<file path="src/rtl/hazard_pkg.sv">
// Shared types and constants for the pipeline hazard stall/flush controller.
package hazard_pkg;

  localparam int REG_IDX_W = 5;

  typedef enum logic [1:0] {
    RUN  = 2'd0,
    WAIT = 2'd1,
    ERR  = 2'd2
  } hazard_state_e;

  // Memory-wait counter width: enough to reach the timeout value, never zero bits.
  function automatic int wait_width(input int timeout);
    int w;
    w = $clog2(timeout + 1);
    return (w < 1) ? 1 : w;
  endfunction

endpackage

</file>
<file path="src/rtl/hazard_stall_unit_sat_counter.sv">
// Saturating up-counter used for the stall and flush performance statistics.
module sat_counter #(
  parameter int W = 32
) (
  input  logic         clk,
  input  logic         rst_n,
  input  logic         inc,
  output logic [W-1:0] count
);

  // Count qualifying cycles, holding at all-ones.
  always_ff @(posedge clk or negedge rst_n) begin
    if (!rst_n) begin
      count <= {W{1'b0}};
    end else if (inc && (count != {W{1'b1}})) begin
      count <= count + W'(1);
    end else begin
      count <= count;
    end
  end

endmodule

</file>
<file path="src/rtl/hazard_stall_unit.sv">
// Stall/flush controller for load-use, taken-branch and data-memory-wait hazards,
// with a memory timeout FSM and saturating stall/flush counters.
module hazard_stall_unit
  import hazard_pkg::*;
#(
  parameter int MEM_TIMEOUT = 16,
  parameter int CNT_W       = 32
) (
  input  logic                 clk,
  input  logic                 rst_n,
  input  logic [REG_IDX_W-1:0] Rs1D,
  input  logic [REG_IDX_W-1:0] Rs2D,
  input  logic [REG_IDX_W-1:0] RdE,
  input  logic                 LoadE,
  input  logic                 PCSrcE,
  input  logic                 MemReqM,
  input  logic                 MemReadyM,
  output logic                 StallF,
  output logic                 StallD,
  output logic                 StallE,
  output logic                 StallM,
  output logic                 FlushD,
  output logic                 FlushE,
  output logic                 MemErr,
  output logic [CNT_W-1:0]     StallCount,
  output logic [CNT_W-1:0]     FlushCount
);

  localparam int WAIT_W     = wait_width(MEM_TIMEOUT);
  localparam bit TIMEOUT_EN = (MEM_TIMEOUT != 0);

  hazard_state_e     state_r;
  logic [WAIT_W-1:0] wait_cnt_r;
  logic [WAIT_W-1:0] wait_nxt_s;
  logic              mem_err_r;
  logic              miss_s;
  logic              lu_s;
  logic              br_s;
  logic              br_active_s;
  logic              any_stall_s;

  assign miss_s = MemReqM & ~MemReadyM;
  assign lu_s   = LoadE & (RdE != {REG_IDX_W{1'b0}}) & ((RdE == Rs1D) | (RdE == Rs2D));
  assign br_s   = PCSrcE;

  assign wait_nxt_s = wait_cnt_r + WAIT_W'(1);

  // Priority-encoded stall/flush enables; a freeze keeps the branch pending in E.
  always_comb begin
    StallF      = 1'b0;
    StallD      = 1'b0;
    StallE      = 1'b0;
    StallM      = 1'b0;
    FlushD      = 1'b0;
    FlushE      = 1'b0;
    br_active_s = 1'b0;
    if ((state_r == ERR) || miss_s) begin
      StallF = 1'b1;
      StallD = 1'b1;
      StallE = 1'b1;
      StallM = 1'b1;
    end else if (br_s) begin
      FlushD      = 1'b1;
      FlushE      = 1'b1;
      br_active_s = 1'b1;
    end else if (lu_s) begin
      StallF = 1'b1;
      StallD = 1'b1;
      FlushE = 1'b1;
    end else begin
      StallF = 1'b0;
      StallD = 1'b0;
    end
  end

  assign any_stall_s = StallF | StallD | StallE | StallM;

  // Memory-wait tracking; ERR is only left through rst_n.
  always_ff @(posedge clk or negedge rst_n) begin
    if (!rst_n) begin
      state_r    <= RUN;
      wait_cnt_r <= {WAIT_W{1'b0}};
      mem_err_r  <= 1'b0;
    end else begin
      case (state_r)
        RUN, WAIT: begin
          if (miss_s) begin
            wait_cnt_r <= wait_nxt_s;
            if (TIMEOUT_EN && (wait_nxt_s == WAIT_W'(MEM_TIMEOUT))) begin
              state_r   <= ERR;
              mem_err_r <= 1'b1;
            end else begin
              state_r   <= WAIT;
              mem_err_r <= 1'b0;
            end
          end else begin
            state_r    <= RUN;
            wait_cnt_r <= {WAIT_W{1'b0}};
            mem_err_r  <= 1'b0;
          end
        end
        ERR: begin
          state_r   <= ERR;
          mem_err_r <= 1'b1;
        end
        default: begin
          state_r    <= RUN;
          wait_cnt_r <= {WAIT_W{1'b0}};
          mem_err_r  <= 1'b0;
        end
      endcase
    end
  end

  assign MemErr = mem_err_r;

  sat_counter #(.W(CNT_W)) u_stall_cnt (
    .clk   (clk),
    .rst_n (rst_n),
    .inc   (any_stall_s),
    .count (StallCount)
  );

  sat_counter #(.W(CNT_W)) u_flush_cnt (
    .clk   (clk),
    .rst_n (rst_n),
    .inc   (br_active_s),
    .count (FlushCount)
  );

endmodule

</file>
<file path="config.mk">
export PLATFORM = asap7
export DESIGN_NAME = hazard_stall_unit
export DESIGN_NICKNAME = d
export VERILOG_FILES = /design/src/rtl/hazard_pkg.sv /design/src/rtl/hazard_stall_unit_sat_counter.sv /design/src/rtl/hazard_stall_unit.sv
export SDC_FILE = /design/constraint.sdc
export NUM_CORES = 1
export LEC_CHECK = 0
export ABC_AREA = 1
export BUFFER_PORTS_ARGS = -buffer_cell BUFx2_ASAP7_75t_R
export CAP_MARGIN = 20
export CORE_MARGIN = 1.2
export CORE_UTILIZATION = 50
export CORNER = BC
export CTS_CLUSTER_SIZE = 25
export DETAILED_ROUTE_END_ITERATION = 8
export GPL_TIMING_DRIVEN = 1
export HOLD_SLACK_MARGIN = 5.0
export PLACE_DENSITY = 0.73
export SLEW_MARGIN = 20
export SYNTH_ARGS = -nofsm -noshare
export SYNTH_HDL_FRONTEND = slang
export SYNTH_SLANG_ARGS = --single-unit
</file>
<file path="constraint.sdc">
# times in ps, capacitances in fF
create_clock -name clk -period 250 [get_ports clk]
set_clock_uncertainty 5 [all_clocks]
set_input_delay 12.5 -clock clk [delete_from_list [all_inputs] [get_ports clk]]
set_output_delay 12.5 -clock clk [all_outputs]
set_load 5 [all_outputs]
</file>
* Yosys cells after proc, flatten, opt, wreduce, memory -nomap -nowiden *
Index checks and enable logic that the tools add are counted.

cells by class
  eq/ne operators = 7
  multiplexer cells = 16
  bitwise gates (word level) = 7
  $add $sub $neg = 3
  reduce and logical (&&, ||, !) cells = 6

operators by type and width
  operator                                                                number
  32-bit by 1-bit adder with 32-bit output (second input constant)        2
  32-bit != test (second input constant)                                  2
  5-bit equality test                                                     2
  1-bit two-way mux                                                       10
  5-bit one-hot mux with 2 select lines                                   1
  5-bit by 1-bit adder with 5-bit output (second input constant)          1
  5-bit equality test (second input constant)                             1
  5-bit two-way mux                                                       1
  5-bit nonzero test                                                      1
  2-bit two-way mux                                                       2
  2-bit one-hot mux with 2 select lines                                   1
  1-bit bitwise AND                                                       3
  1-bit OR                                                                3
  2-bit by 1-bit equality test with 1-bit output (second input constant)  1
  2-bit equality test (second input constant)                             1
  1-bit logical AND                                                       2
  2-bit logical NOT                                                       1
  1-bit one-hot mux with 2 select lines                                   1
  2-bit OR reduction                                                      1
  1-bit logical OR                                                        1
  1-bit NOT                                                               1

word-level totals
  word-level logic and storage cells = 44
  register bits = 72
  output and inout bits = 71
  bits of input ports = 21

* Depth between registers and ports, before layout *
Gate-level depths: netlist of run 1.

  depth after elaboration = 9
  mapped depth = 10
  depth with buffers taken out = 10

* Cells and area by module *
From an unflattened synthesis of run 1, not the netlist that was laid out.

second synthesis, totals
  cell total of the unflattened synthesis = 657
  area total of the unflattened synthesis = 86.766 um^2

by module, submodules not included
  module             area each (um^2)  sequential area each (um^2)  times used  cells an instance
  sat_counter        39.191            12.131                       2           297
  hazard_stall_unit  8.384             2.654                        1           63

* Worst setup path before layout of run 1 *
Ideal clock, no wire load.

  path type = flip-flop to flip-flop
  from = reg, netlist name MemErr
  to = reg u_stall_cnt.count[22]
  arrival time = 218.2 ps
  library setup time = 15.0 ps
  period minus slack after synthesis = 238.2 ps
  data required time = 230.0 ps
  slack = 11.8 ps
  cell stages (with the launch flop) = 9
  path buffers = 1
  cells stage by stage = DFFASRHQNx1 INVx3 AND2x4 AOI21x1 INVx1 AOI21x1 BUFx6f OAI21x1 OAI21x1

RTL lines
  what                    RTL line                             text
  end signal: assignment  hazard_stall_unit_sat_counter.sv:14  count <= {W{1'b0}};
  end signal: assignment  hazard_stall_unit_sat_counter.sv:16  count <= count + W'(1);
  end signal: assignment  hazard_stall_unit_sat_counter.sv:18  count <= count;
  end: declaration        hazard_stall_unit_sat_counter.sv:8   output logic [W-1:0] count

==> reports/summary.log, run 1 <==
qor: detailed_routing.vias 5485
qor: sta.setup_viol 0
qor: synth.synth.top_cell.area_share 0.3566
qor: job.cap_violations 0
qor: synth.synth.yosys.seq_area_share 0.3566
qor: floorplan.floorplan.initialDensity 0.5205
qor: cts.clock_tree.buffer_depth 2
qor: detailed_routing.starting_drc_count_in_detailed_routing 101
qor: global_routing.grt_start_max_net_pins 32
qor: synth.synthesis.instances 553
qor: sta.timing.final.hold_violations 0
qor: place.port_buffers 91
qor: synth.synth-warning-count 1
qor: synth.synth.ff_latch_count 71
qor: setup_path.crit_family buffers and inverters
qor: cts.cts_htree_levels 3
qor: power.power_density 13120 mW/mm^2
qor: detailed_routing.drt.antenna.violating_nets 0
qor: floorplan.floorplan.die.height 14.69 um
qor: sta.timing.final.max_slew_violations 0
qor: global_routing.groute.usage.overall 0.09115
qor: synth.synth_top_cells_by_area DFFASRHQNx1, XOR2x2, OAI21x1
qor: cts.clock_tree_from_tritoncts done
qor: synth.yosysUniqueCellTypes 32
qor: finish.footprint_of_the_multi_input_gates 42.52 sq um
qor: cts.tritoncts.num_buffers 9
qor: detailed_routing.m4RoutedLength 148 um
qor: finish.design.final.nets 783
qor: detailed_routing.post-route-drc-count 0
qor: setup_path.slowest_delay 50 ps
qor: cts.clock-sinks 71
qor: synth.synth_xor_xnor_area_share 0.1063
qor: power.power.switching 479.4 uW
qor: finish.layout-drive-gt1-share 0.3442
qor: power.power.sequential.fraction 0.344
qor: sta.maxSlewHeadroom 0.6435
qor: synth.synth_area 75.47 sq um
qor: sta.min_period_over_period 0.9648
qor: floorplan.design.die.area 215.6 sq um
qor: sta.tns 0 ps
qor: finish.area_delta_synth_final 22.68%
qor: setup_path.worst_path_arrival 224 ps
qor: floorplan.chipWidth 14.69 um
qor: detailed_routing.finalWirelength 1565 um
qor: detailed_routing.wl_m3 772 um
qor: power.leakage_power_total 0.05294 uW
qor: finish.insertedDiodeCount 0
qor: synth.yosys.area_share.adder 0
qor: global_routing.number_of_global_route_vias_before_repair 5190
qor: cts.clk_root_buffer_cell BUFx4
qor: sta.final.min_clock_period 241.2 ps
qor: detailed_routing.avgViaCountPerCell 6.415
qor: power.comb_power_share 0.376
qor: synth.synth_area_leader_cell DFFASRHQNx1
qor: floorplan.pin_count 92
qor: outcome.outcome completed
qor: cts.clkTransAtPathRegs 17 ps
qor: setup_path.worst_setup_path_start_kind register
qor: setup_path.critical_path.endpoint_type primary output
qor: power.clock_power_share 0.280
qor: finish.nFillCells 791
qor: setup_path.critical_path.max_fanout 13
qor: setup_path.crit_chain INVx3, AND2x4, AOI21x1, NAND2x2, INVx4, AOI21x1, BUFx6f, BUFx3
qor: global_routing.grt.overflow.total 0
qor: floorplan.core 145.0 sq um
qor: floorplan.placementRows 44
qor: setup_path.highest_delay_cell_along_the_critical_path DFFASRHQNx1
qor: sta.tightest_slew 114.1 ps
qor: place.gp_congestion 0.5428
qor: sta.unrepaired_setup_endpoints_after_global_routing no
qor: setup_path.worst_path_most_repeated_cell AOI21x1
qor: power.vdd_drop_max 4338 uV
qor: setup_path.critPathBufInv 4
qor: global_routing.grt_pass1_wl 2501 um
qor: detailed_routing.wirelength_m2 590 um
qor: place.hpwlAfterDp 1239 um
qor: synth.async_reset_ff_frac 1.000
qor: sta.clock.fmax 4.146 GHz
qor: sta.fin_worst_hold_slack 10.70 ps
qor: power.p_sw_frac 0.3947
qor: setup_path.worstSetupPathType reg -> out
qor: setup_path.worst_ep_required_time 233 ps
qor: detailed_routing.firstDrtPassIters 3
qor: finish.sequential_cell_area 26.91 sq um
qor: synth.synth_comb_area_leader simple AND/OR/NAND/NOR gates
qor: worst_hold_path.min_path_type in -> async
qor: synth.yosys_most_used_dff DFFASRHQNx1
qor: synth.synth_compound_area_frac 0.1700
qor: cts.clock_latency 48 ps
qor: synth.postSynthAreaPerCell 0.1365 sq um
qor: synth.synth_simple_gate_area_share 0.2871
qor: detailed_routing.avgRoutedWirePerCell 1.830 um
qor: power.cell_internal_pwr 735.3 uW
-- synthesized netlist by cell type, types with 9 or more instances --
master,n
AND2x2,25
AND3x1,31
AND4x1,9
AO21x1,11
AOI21x1,35
DFFASRHQNx1,71
INVx1,83
NAND2x1,49
NAND3x1,11
NOR2x1,62
OAI21x1,61
XOR2x2,47
-- per-layer routing --
metal  vias up  track usage  share of wire
M6           0            0              0
M7           -            0              0
M5           0      0.02882          0.035
M1        2087            -              -
M3         310       0.1801           0.49
M2        3029       0.2080           0.38
M4          59      0.02762          0.095
-- repair_timing --
item,CTS,global route
pin swaps,1,1
resized for setup,2,3
setup endpoints to repair,3,21
hold buffers,9,0
hold endpoints to repair,38,0
setup buffers,3,13
-- cells by family after synthesis --
family	count (synthesis)
AOI/OAI and AO/OA	112
xor gates and xnor gates	50
buffers and inverters	106
DFF	71
other	1
and+or+nand+nor	213
-- worst paths after layout --
check                                      start               endpoint  slack (ps)  depth (start not counted)
max                                       MemErr                 StallD           9                          8
min                                        rst_n  u_flush_cnt.count[19]          11                          5
max reg2reg                 u_stall_cnt.count[2]   u_stall_cnt.count[6]           9                          9
min reg2reg                u_stall_cnt.count[31]  u_stall_cnt.count[31]          33                          1
max in group asynchronous                  rst_n  u_flush_cnt.count[11]         186                          5
min in group clk                          PCSrcE  u_flush_cnt.count[30]          11                          6
-- final cells by class --
cell class,count,share of cell area
Timing Repair Buffer,141,0.1216
Clock inverter,1,0.0009449
Multi-Input combinational cell,375,0.4592
Tie cell,71,0.03354
Clock buffer,15,0.02031
Inverter,93,0.04598
Sequential cell,71,0.2907
Tap cell,88,0.02772
-- registers in the layout (all words and copies together) (netlist names) --
register / cells
MemErr: 1
state_r: 1
u_flush_cnt.count: 32
u_stall_cnt.count: 32
wait_cnt_r: 5
-- worst min-delay path: cells and delay by family --
kind / cells / cell delay, ps
buffers and inverters: 5 / 73
-- power by group through the flow --
| stage | registers, uW | logic (uW) | clock network [uW] |
|---|---|---|---|
| after floorplan | 425 | 337 | 0 |
| after global placement | 426 | 440 | 0 |
| after detailed placement | 428 | 443 | 0 |
| after CTS | 419 | 450 | 344 |
| after global routing | 420 | 477 | 358 |
| final | 418 | 457 | 340 |
-- per-stage QoR --
step           setup slack [ps]  cell area [sq um]  total power, uW  utilization  cells
6_report                  8.803              92.58             1215       0.6386    855
5_1_grt                  0.2372              92.58             1255       0.6386    855
4_1_cts                   1.677              91.34             1213       0.6300    842
3_5_place_dp              9.163              88.40            870.6       0.6097    814
3_3_place_gp              10.66              88.40            865.9       0.6097    814
2_1_floorplan             11.77              78.53            762.5            -    623
-- layout by cell type (no fill, tap or decap), types with 11 or more instances in the layout --
cell         synthesis  layout
OAI21x1             61      61
AND2x2              25      25
NAND3x1             11      11
AO21x1              11      11
INVx1               83      83
TIEHIx1              1      71
AOI21x1             35      35
NAND2x1             49      49
NOR2x1              62      62
AND3x1              31      31
XOR2x2              47      47
BUFx2                2     100
BUFx3                4      37
DFFASRHQNx1         71      71
Note: power is estimated with default switching activity, not from simulation.
==> run 2, diff against run 1 <==
Settings changed: ABC_AREA 1 to unset, PLACE_DENSITY 0.73 to 0.75, REMOVE_ABC_BUFFERS set to 1.
==> run 2 against run 1 <==
The flow now finishes with violations (negative setup slack). Hold slack lost 0.31 ps. Via count shrank 25%. First-iteration DRC count shrank 19%. Clock-buffer cell count is the same. Sequential cell count is the same. Synthesized cell count shrank 33%. Sequential share of layout area grew 7.4 points. Sequential power shrank 1%. Cell count shrank 21%. Maximum frequency shrank 4.2%. Global-route usage shrank 0.81 points. Core utilization grew 4.5 points. Critical endpoint is now u_stall_cnt.count[11].
==> reports/summary.log, run 2 <==
qor: sta.clock.fmax 3.973 GHz [-4.2%]
qor: finish.largest_registers u_flush_cnt.count: 32 flops, u_stall_cnt.count: 32 flops, wait_cnt_r: 5 flops
qor: sta.setup_viol 4 [+4]
qor: detailed_routing.post-route-drc-count 0 [unchanged]
qor: global_routing.grt.overflow.total 0 [unchanged]
qor: setup_path.r2r-end u_stall_cnt.count[11]
qor: synth.yosysUniqueCellTypes 35 [+9.4%]
qor: synth.synth_simple_gate_area_share 0.2042 [-0.08293]
qor: floorplan.pin_count 92 [unchanged]
qor: floorplan.chipWidth 12.98 um [-12%]
qor: sta.timing.final.max_slew_violations 0 [unchanged]
qor: cts.tritoncts.num_buffers 9 [unchanged]
qor: synth.synth.ff_latch_count 71 [unchanged]
qor: worst_hold_path.holdPathEnd wait_cnt_r[4]
qor: sta.tightest_slew 101.5 ps [-12.62 ps]
qor: detailed_routing.drt.antenna.violating_nets 0 [unchanged]
qor: synth.synth.top_cell.area_share 0.4807 [+0.1241]
qor: detailed_routing.vias 4121 [-25%]
qor: setup_path.critical_path.max_fanout 7 [-6]
qor: place.post_dp_cell_area 70.93 sq um [-20%]
qor: setup_path.worstSetupPathType reg -> reg
qor: setup_path.critical_path.reg2reg.startpoint u_stall_cnt.count[14]
qor: finish.finalCoreUtilization 0.6831 [+0.04456]
qor: synth.synth_xor_xnor_area_share 0.1375 [+0.03124]
qor: setup_path.worst_ep_required_time 279 ps [+46 ps]
qor: synth.yosys_most_used_dff DFFASRHQNx1
qor: finish.layout-drive-gt1-share 0.4178 [+0.07359]
qor: finish.nFillCells 568 [-28%]
qor: floorplan.floorplan.initialDensity 0.5182 [-0.002297]
qor: synth.synth_area 55.99 sq um [-26%]
qor: synth.synth_comb_area_leader simple AND/OR/NAND/NOR gates
qor: sta.worst_slack -1.713 ps [-10.52 ps]
qor: synth.count_leader_synth INVx1
qor: synth.synth_area_leader_cell DFFASRHQNx1
qor: outcome.outcome finished, violations left
qor: worst_hold_path.whs_path_depth 5
qor: cts.clock_tree_from_tritoncts done
qor: global_routing.number_of_global_route_vias_before_repair 3960 [-24%]
qor: detailed_routing.avgRoutedWirePerCell 1.658 um [-9.4%]
qor: global_routing.groute.usage.overall 0.08307 [-0.008079]
qor: setup_path.timing.reg2reg.worst_path_depth 7 [-2]
qor: power.leakage_power_total 0.04385 uW [-17%]
qor: sta.timing.final.hold_violations 0 [unchanged]
qor: finish.insertedDiodeCount 0 [unchanged]
qor: synth.commonest_cells_post_synth INVx1, DFFASRHQNx1, OR3x1
qor: detailed_routing.finalWirelength 1114 um [-29%]
qor: setup_path.worst_setup_path_start_kind register
qor: power.power_density 14630 mW/mm^2 [+11%]
qor: place.pre_cts_slack -3.328 ps [-12.49 ps]
qor: synth.synth.yosys.seq_area_share 0.4807 [+0.1241]
qor: cts.clkTransAtPathRegs 23 ps [+7 ps]
qor: finish.layout.cell_area.non_filler 73.80 sq um [-20%]
qor: sta.min_period_over_period 1.007 [+0.04207]
qor: finish.most_frequent_cells_in_the_layout BUFx2, INVx1, DFFASRHQNx1, TIEHIx1, BUFx3
qor: job.cap_violations 0 [unchanged]
qor: finish.design.final.nets 613 [-22%]
qor: synth.synth-warning-count 1 [unchanged]
qor: cts.clock_latency 46 ps [-2 ps]
qor: floorplan.design.die.area 168.5 sq um [-22%]
qor: synth.postSynthAreaPerCell 0.1517 sq um [+11%]
qor: sta.unrepaired_setup_endpoints_after_global_routing yes
qor: synth.synth_compound_area_frac 0.09818 [-0.07184]
qor: cts.cts_htree_levels 3 [unchanged]
qor: finish.layout_commonest_cell BUFx2
qor: synth.synthesis.instances 369 [-33%]
qor: finish.area_delta_synth_final 31.82%
qor: setup_path.critical_path.endpoint_type register
qor: setup_path.worst_path_arrival 281 ps [+57 ps]
qor: synth.async_reset_ff_frac 1.000 [unchanged]
qor: power.vdd_drop_max 8332 uV [+92%]
qor: global_routing.grt_pass1_wl 1812 um [-28%]
qor: floorplan.placementRows 38 [-14%]
qor: place.gp_congestion 0.5402 [-0.48%]
qor: worst_hold_path.worstHoldStart MemReadyM
qor: sta.maxSlewHeadroom 0.6829 [+0.03944]
qor: floorplan.floorplan.die.height 12.98 um [-12%]
qor: detailed_routing.firstDrtPassIters 4 [+1]
qor: place.hpwlAfterDp 869.3 um [-30%]
qor: place.port_buffers 91 [unchanged]
qor: cts.clk_root_buffer_cell BUFx2
qor: synth.yosys.area_share.adder 0 [unchanged]
qor: sta.final.min_clock_period 251.7 ps [+10.52 ps]
qor: outcome.violated_checks negative setup slack
qor: worst_hold_path.min_path_type in -> reg
qor: synth.synth_top_cells_by_area DFFASRHQNx1, XNOR2x2, INVx1
qor: cts.clock-sinks 71 [unchanged]
qor: detailed_routing.avgViaCountPerCell 6.132 [-4.4%]
qor: setup_path.r2r_slack -2 ps [-11 ps]
qor: global_routing.grt_start_max_net_pins 63 [+97%]
qor: floorplan.core 108.0 sq um [-25%]
qor: detailed_routing.starting_drc_count_in_detailed_routing 82 [-19%]
qor: cts.clock_tree.buffer_depth 2 [unchanged]
run 2: worst max-delay path by stage:
stage,cells after the start,end,slack (ps),startpoint
6_report,7,u_stall_cnt.count[11],-2,u_stall_cnt.count[14]
5_1_grt,7,u_stall_cnt.count[11],-7,u_stall_cnt.count[15]
4_1_cts,7,u_stall_cnt.count[2],-3,u_stall_cnt.count[12]
3_5_place_dp,7,u_stall_cnt.count[2],-3,u_stall_cnt.count[15]
3_3_place_gp,7,u_stall_cnt.count[11],-0.1,u_stall_cnt.count[13]
2_1_floorplan,6,u_stall_cnt.count[15],-74,u_stall_cnt.count[0]
run 2: cells by family (layout without fill, tap and decap cells):
group                  Yosys count  after routing
other                            1             71
XOR/XNOR                        47             47
flip-flops                      71             71
AO/OA/AOI/OAI                   47             47
AND/OR/NAND/NOR                116            116
buffers and inverters           87            244
run 2: layout make-up:
| type | instances | area [sq um] | area share |
|---|---|---|---|
| tie | 71 | 3.106 | 0.04208 |
| tap | 76 | 2.216 | 0.03003 |
| sequential | 71 | 26.91 | 0.3647 |
| inverter | 76 | 3.324 | 0.04504 |
| clock buffer | 15 | 1.400 | 0.01896 |
| multi-input combinational | 210 | 24.65 | 0.3341 |
| timing repair buffer | 153 | 12.19 | 0.1652 |
run 2: where the power goes:
group          switching [uW]  internal [uW]  leakage [uW]  total, uW
logic                     227            187        0.0348        414
registers                29.6            382       0.00803        412
clock network             137            116      0.000979        254
run 2: layer usage:
metal,GRT usage,routed length [um],vias to the layer above
M1,-,-,1564
M2,0.1776,388,2236
M3,0.1630,546,272
M4,0.03789,137,47
M5,0.03142,38,2
M6,0,2,0
M7,0,0,-
run 2: per-stage QoR:
step / hold slack [ps] / power [uW] / cells / TNS (ps)
5_1_grt: 9.337 / 1116 / 672 / -75.15
6_report: 10.39 / 1079 / 672 / -4.347
3_3_place_gp: 31.03 / 823.1 / 640 / -0.1014
2_1_floorplan: -9.404 / 680.5 / 428 / -1873
4_1_cts: 8.445 / 1080 / 665 / -7.025
3_5_place_dp: 31.73 / 828.0 / 640 / -6.981
run 2: timing repair:
| action | 4_1_cts | 5_1_grt |
|---|---|---|
| hold endpoints to repair | 75 | 0 |
| setup endpoints to repair | 15 | 25 |
| gates resized for setup | 0 | 5 |
| setup buffers | 3 | 6 |
| pin swaps | 4 | 12 |
| cloned | 0 | 1 |
| hold buffers | 7 | 0 |
run 2: critical path: stages, from the launching register on:
cell         delay [ps]
DFFASRHQNx1          46
OR4x1                35
OR5x1                37
OR4x1                33
OAI22x1              23
BUFx6f               20
OR3x1                15
XNOR2x2              22
==> run 3, diff against run 2 <==
Settings changed: SYNTH_HIERARCHICAL set to 1, SYNTH_MINIMUM_KEEP_SIZE set to 0.
Clock period 250 ps to 315 ps, I/O delays scaled along.
==> run 3 against run 2 <==
The flow now finishes without violations. Die area grew 4.5%. Global-route usage increased by 0.24 points. Sequential share of layout area is 0.48 points higher. Setup slack improved by 49 ps. First-iteration DRC count up 59%. Cell count shrank 1.3%. Via count increased by 7.8%. Power shrank 6.3%. Largest cell class is now multi-input combinational cells. Sequential power up 1%. Combinational power shrank 15%. Maximum frequency is 6.0% lower. Non-clock buffer count down 50.
==> reports/summary.log, run 3 <==
qor: floorplan.floorplan.initialDensity 0.5197 [+0.001525]
qor: floorplan.placementRows 39 [+2.6%]
qor: setup_path.critical_path.reg2reg.startpoint MemErr
qor: place.pre_cts_slack 48.76 ps [+52.08 ps]
qor: floorplan.design.die.area 176.1 sq um [+4.5%]
qor: cts.clock-sinks 71 [unchanged]
qor: synth.synth.ff_latch_count 71 [unchanged]
qor: floorplan.core 113.7 sq um [+5.3%]
qor: outcome.outcome completed
qor: cts.clock_latency 47 ps [about the same]
qor: job.cap_violations 0 [unchanged]
qor: power.power_density 13890 mW/mm^2 [-5.0%]
qor: sta.unrepaired_setup_endpoints_after_global_routing no
qor: sta.min_period_over_period 0.8497 [-0.1572]
qor: finish.nFillCells 606 [+6.7%]
qor: detailed_routing.vias 4441 [+7.8%]
qor: setup_path.worst_setup_path_start_kind register
qor: power.vdd_drop_max 4469 uV [-46%]
qor: floorplan.chipWidth 13.27 um [+2.2%]
qor: finish.layout_commonest_cell BUFx2
qor: sta.clock.fmax 3.736 GHz [-6.0%]
qor: global_routing.number_of_global_route_vias_before_repair 4247 [+7.2%]
qor: place.hpwlAfterDp 956.3 um [+10%]
qor: sta.tightest_slew 104.0 ps [+2.504 ps]
qor: finish.layout-drive-gt1-share 0.3368 [-0.08103]
qor: floorplan.pin_count 92 [unchanged]
qor: worst_hold_path.min_path_type in -> reg
qor: setup_path.worst_path_arrival 295 ps [+14 ps]
qor: detailed_routing.routed.top_layer M5
qor: synth.async_reset_ff_frac 1.000 [unchanged]
qor: synth.synth_area_leader_cell DFFASRHQNx1
qor: detailed_routing.avgViaCountPerCell 6.698 [+9.2%]
qor: detailed_routing.starting_drc_count_in_detailed_routing 130 [+59%]
qor: finish.insertedDiodeCount 0 [unchanged]
qor: setup_path.critical_path.endpoint_type register
qor: detailed_routing.finalWirelength 1203 um [+8.0%]
qor: global_routing.grt_start_max_net_pins 42 [-33%]
qor: global_routing.grt_pass1_wl 2005 um [+11%]
qor: floorplan.floorplan.die.height 13.27 um [+2.2%]
qor: place.total_placed_cells_including_tap_cells 641 [+0.16%]
qor: synth.synth_area 59.11 sq um [+5.6%]
qor: place.gp_congestion 0.5710 [+5.7%]
qor: setup_path.critical_path.max_fanout 10 [+3]
qor: place.port_buffers 91 [unchanged]
qor: synth.postSynthAreaPerCell 0.1435 sq um [-5.4%]
qor: cts.tritoncts.num_buffers 9 [unchanged]
qor: synth.synth.yosys.seq_area_share 0.4554 [-0.02538]
qor: synth.synthesis.instances 412 [+12%]
qor: finish.design.final.nets 601 [-2.0%]
qor: sta.timing.final.max_slew_violations 0 [unchanged]
qor: sta.timing.final.hold_violations 0 [unchanged]
qor: synth.synth-warning-count 34 [+33]
qor: setup_path.worstSetupPathType reg -> reg
qor: global_routing.groute.usage.overall 0.08544 [+0.002362]
qor: setup_path.worst_ep_required_time 342 ps [+63 ps]
qor: synth.synth_top_cells_by_area DFFASRHQNx1, XNOR2x2, OR4x1
qor: finish.most_frequent_cells_in_the_layout BUFx2, INVx1, DFFASRHQNx1, TIEHIx1, OR4x1
qor: synth.yosysUniqueCellTypes 26 [-26%]
qor: finish.area_delta_synth_final 23.24%
qor: detailed_routing.firstDrtPassIters 4 [unchanged]
qor: worst_hold_path.worstHoldStart PCSrcE
qor: detailed_routing.avgRoutedWirePerCell 1.814 um [+9.5%]
qor: cts.clock_tree_from_tritoncts done
qor: cts.clk_root_buffer_cell BUFx4
qor: sta.maxSlewHeadroom 0.6751 [-0.007825]
qor: synth.synth.top_cell.area_share 0.4554 [-0.02538]
qor: detailed_routing.wl_m3 570 um [+4.4%]
qor: detailed_routing.drt.antenna.violating_nets 0 [unchanged]
qor: finish.finalCoreUtilization 0.6405 [-0.04262]
qor: detailed_routing.wirelength_m2 443 um [+14%]
qor: power.leakage_power_total 0.03850 uW [-12%]
qor: detailed_routing.post-route-drc-count 0 [unchanged]
qor: global_routing.grt.overflow.total 0 [unchanged]
qor: sta.setup_viol 0 [-4]
qor: synth.commonest_cells_post_synth INVx1, DFFASRHQNx1, OR4x1
qor: cts.clock_tree.buffer_depth 2 [unchanged]
qor: sta.worst_slack 47.35 ps [+49.06 ps]
qor: setup_path.critPathLaunch MemErr
qor: finish.largest_registers u_flush_cnt/count: 32 flops, u_stall_cnt/count: 32 flops, wait_cnt_r: 5 flops
qor: finish.count_of_placed_standard_cells_in_the_final_layout_fillers_left_out 663 [-1.3%]
qor: synth.count_leader_synth INVx1
qor: cts.cts_hold_buffers 6 [-1]
qor: cts.cts.repair_timing.setup_buffer_count 0 [-3]
qor: sta.final.min_clock_period 267.7 ps [+15.94 ps]
qor: cts.cts_htree_levels 3 [unchanged]
qor: synth.yosys_most_used_dff DFFASRHQNx1
qor: detailed_routing.m4RoutedLength 149 um [+8.8%]
qor: cts.cts_resized 0 [unchanged]
qor: cts.clkTransAtPathRegs 18 ps [-6 ps]
-- run 3: cell count changes in the layout (fill, tap and decap cells not counted), moves of 11 or more --
cell,previous run,this run
NOR2x1,5,22
BUFx2,110,99
XNOR2x2,26,38
BUFx3,51,3
OR4x1,17,48
OAI21x1,14,2
-- run 3: critical path, stage by stage (launching register included) --
cell and delay, ps:
DFFASRHQNx1 47, INVx2 11, AND2x2 23, AOI21x1 12
INVx1 11, AO21x2 17, INVx1 15, OR2x2 30
OR2x2 21, OR5x1 36, XNOR2x2 23
-- run 3: through the flow --
stage	hold slack (ps)	power (uW)	setup TNS (ps)	instance area (sq um)
2_1_floorplan	-6.154	667.4	-19.45	61.00
3_3_place_gp	29.14	769.5	0	70.61
3_5_place_dp	29.96	772.8	0	70.61
4_1_cts	6.134	1017	0	72.84
5_1_grt	6.472	1044	0	72.84
6_report	7.366	1012	0	72.84
-- run 3: cell families (layout without fill, tap and decap cells) --
logic type / Yosys count / count (layout) / synth area share
DFF: 71 / 71 / 0.4554
xor gates and xnor gates: 40 / 40 / 0.1090
buffers and inverters: 88 / 193 / 0.07326
AOI/OAI and AO/OA: 52 / 52 / 0.09546
other: 3 / 71 / 0.002220
and+or+nand+nor: 158 / 158 / 0.2647
-- run 3: area by class of cell --
class / count / area, sq um / area share
tie: 71 / 3.106 / 0.04263
tap: 78 / 2.274 / 0.03122
multi-input combinational: 250 / 27.73 / 0.3807
timing repair buffer: 103 / 7.771 / 0.1067
clock inverter: 2 / 0.1458 / 0.002002
inverter: 74 / 3.251 / 0.04464
clock buffer: 14 / 1.648 / 0.02262
sequential: 71 / 26.91 / 0.3695
-- run 3: path summary, 6_finish.rpt --
| check | end | slack, ps | depth (start not counted) |
|---|---|---|---|
| hold reg to reg | u_flush_cnt/count[4] | 38 | 1 |
| max in group asynchronous | u_stall_cnt/count[17] | 252 | 5 |
| setup / recovery | u_stall_cnt/count[29] | 47 | 10 |
| setup reg to reg | u_stall_cnt/count[29] | 47 | 10 |
| min in group asynchronous | u_flush_cnt/count[20] | 8 | 5 |
| hold / removal | u_flush_cnt/count[0] | 7 | 4 |
-- run 3: where the power goes --
group          total (uW)  internal, uW  switching (uW)
clock network         245           129             116
registers             416           346            70.3
logic                 350           150             201
-- run 3: metal layers --
layer | track usage | up-vias
M1 | - | 1685
M2 | 0.1894 | 2396
M3 | 0.1607 | 300
M4 | 0.04348 | 60
M5 | 0.02852 | 0
M6 | 0 | 0
M7 | 0 | -
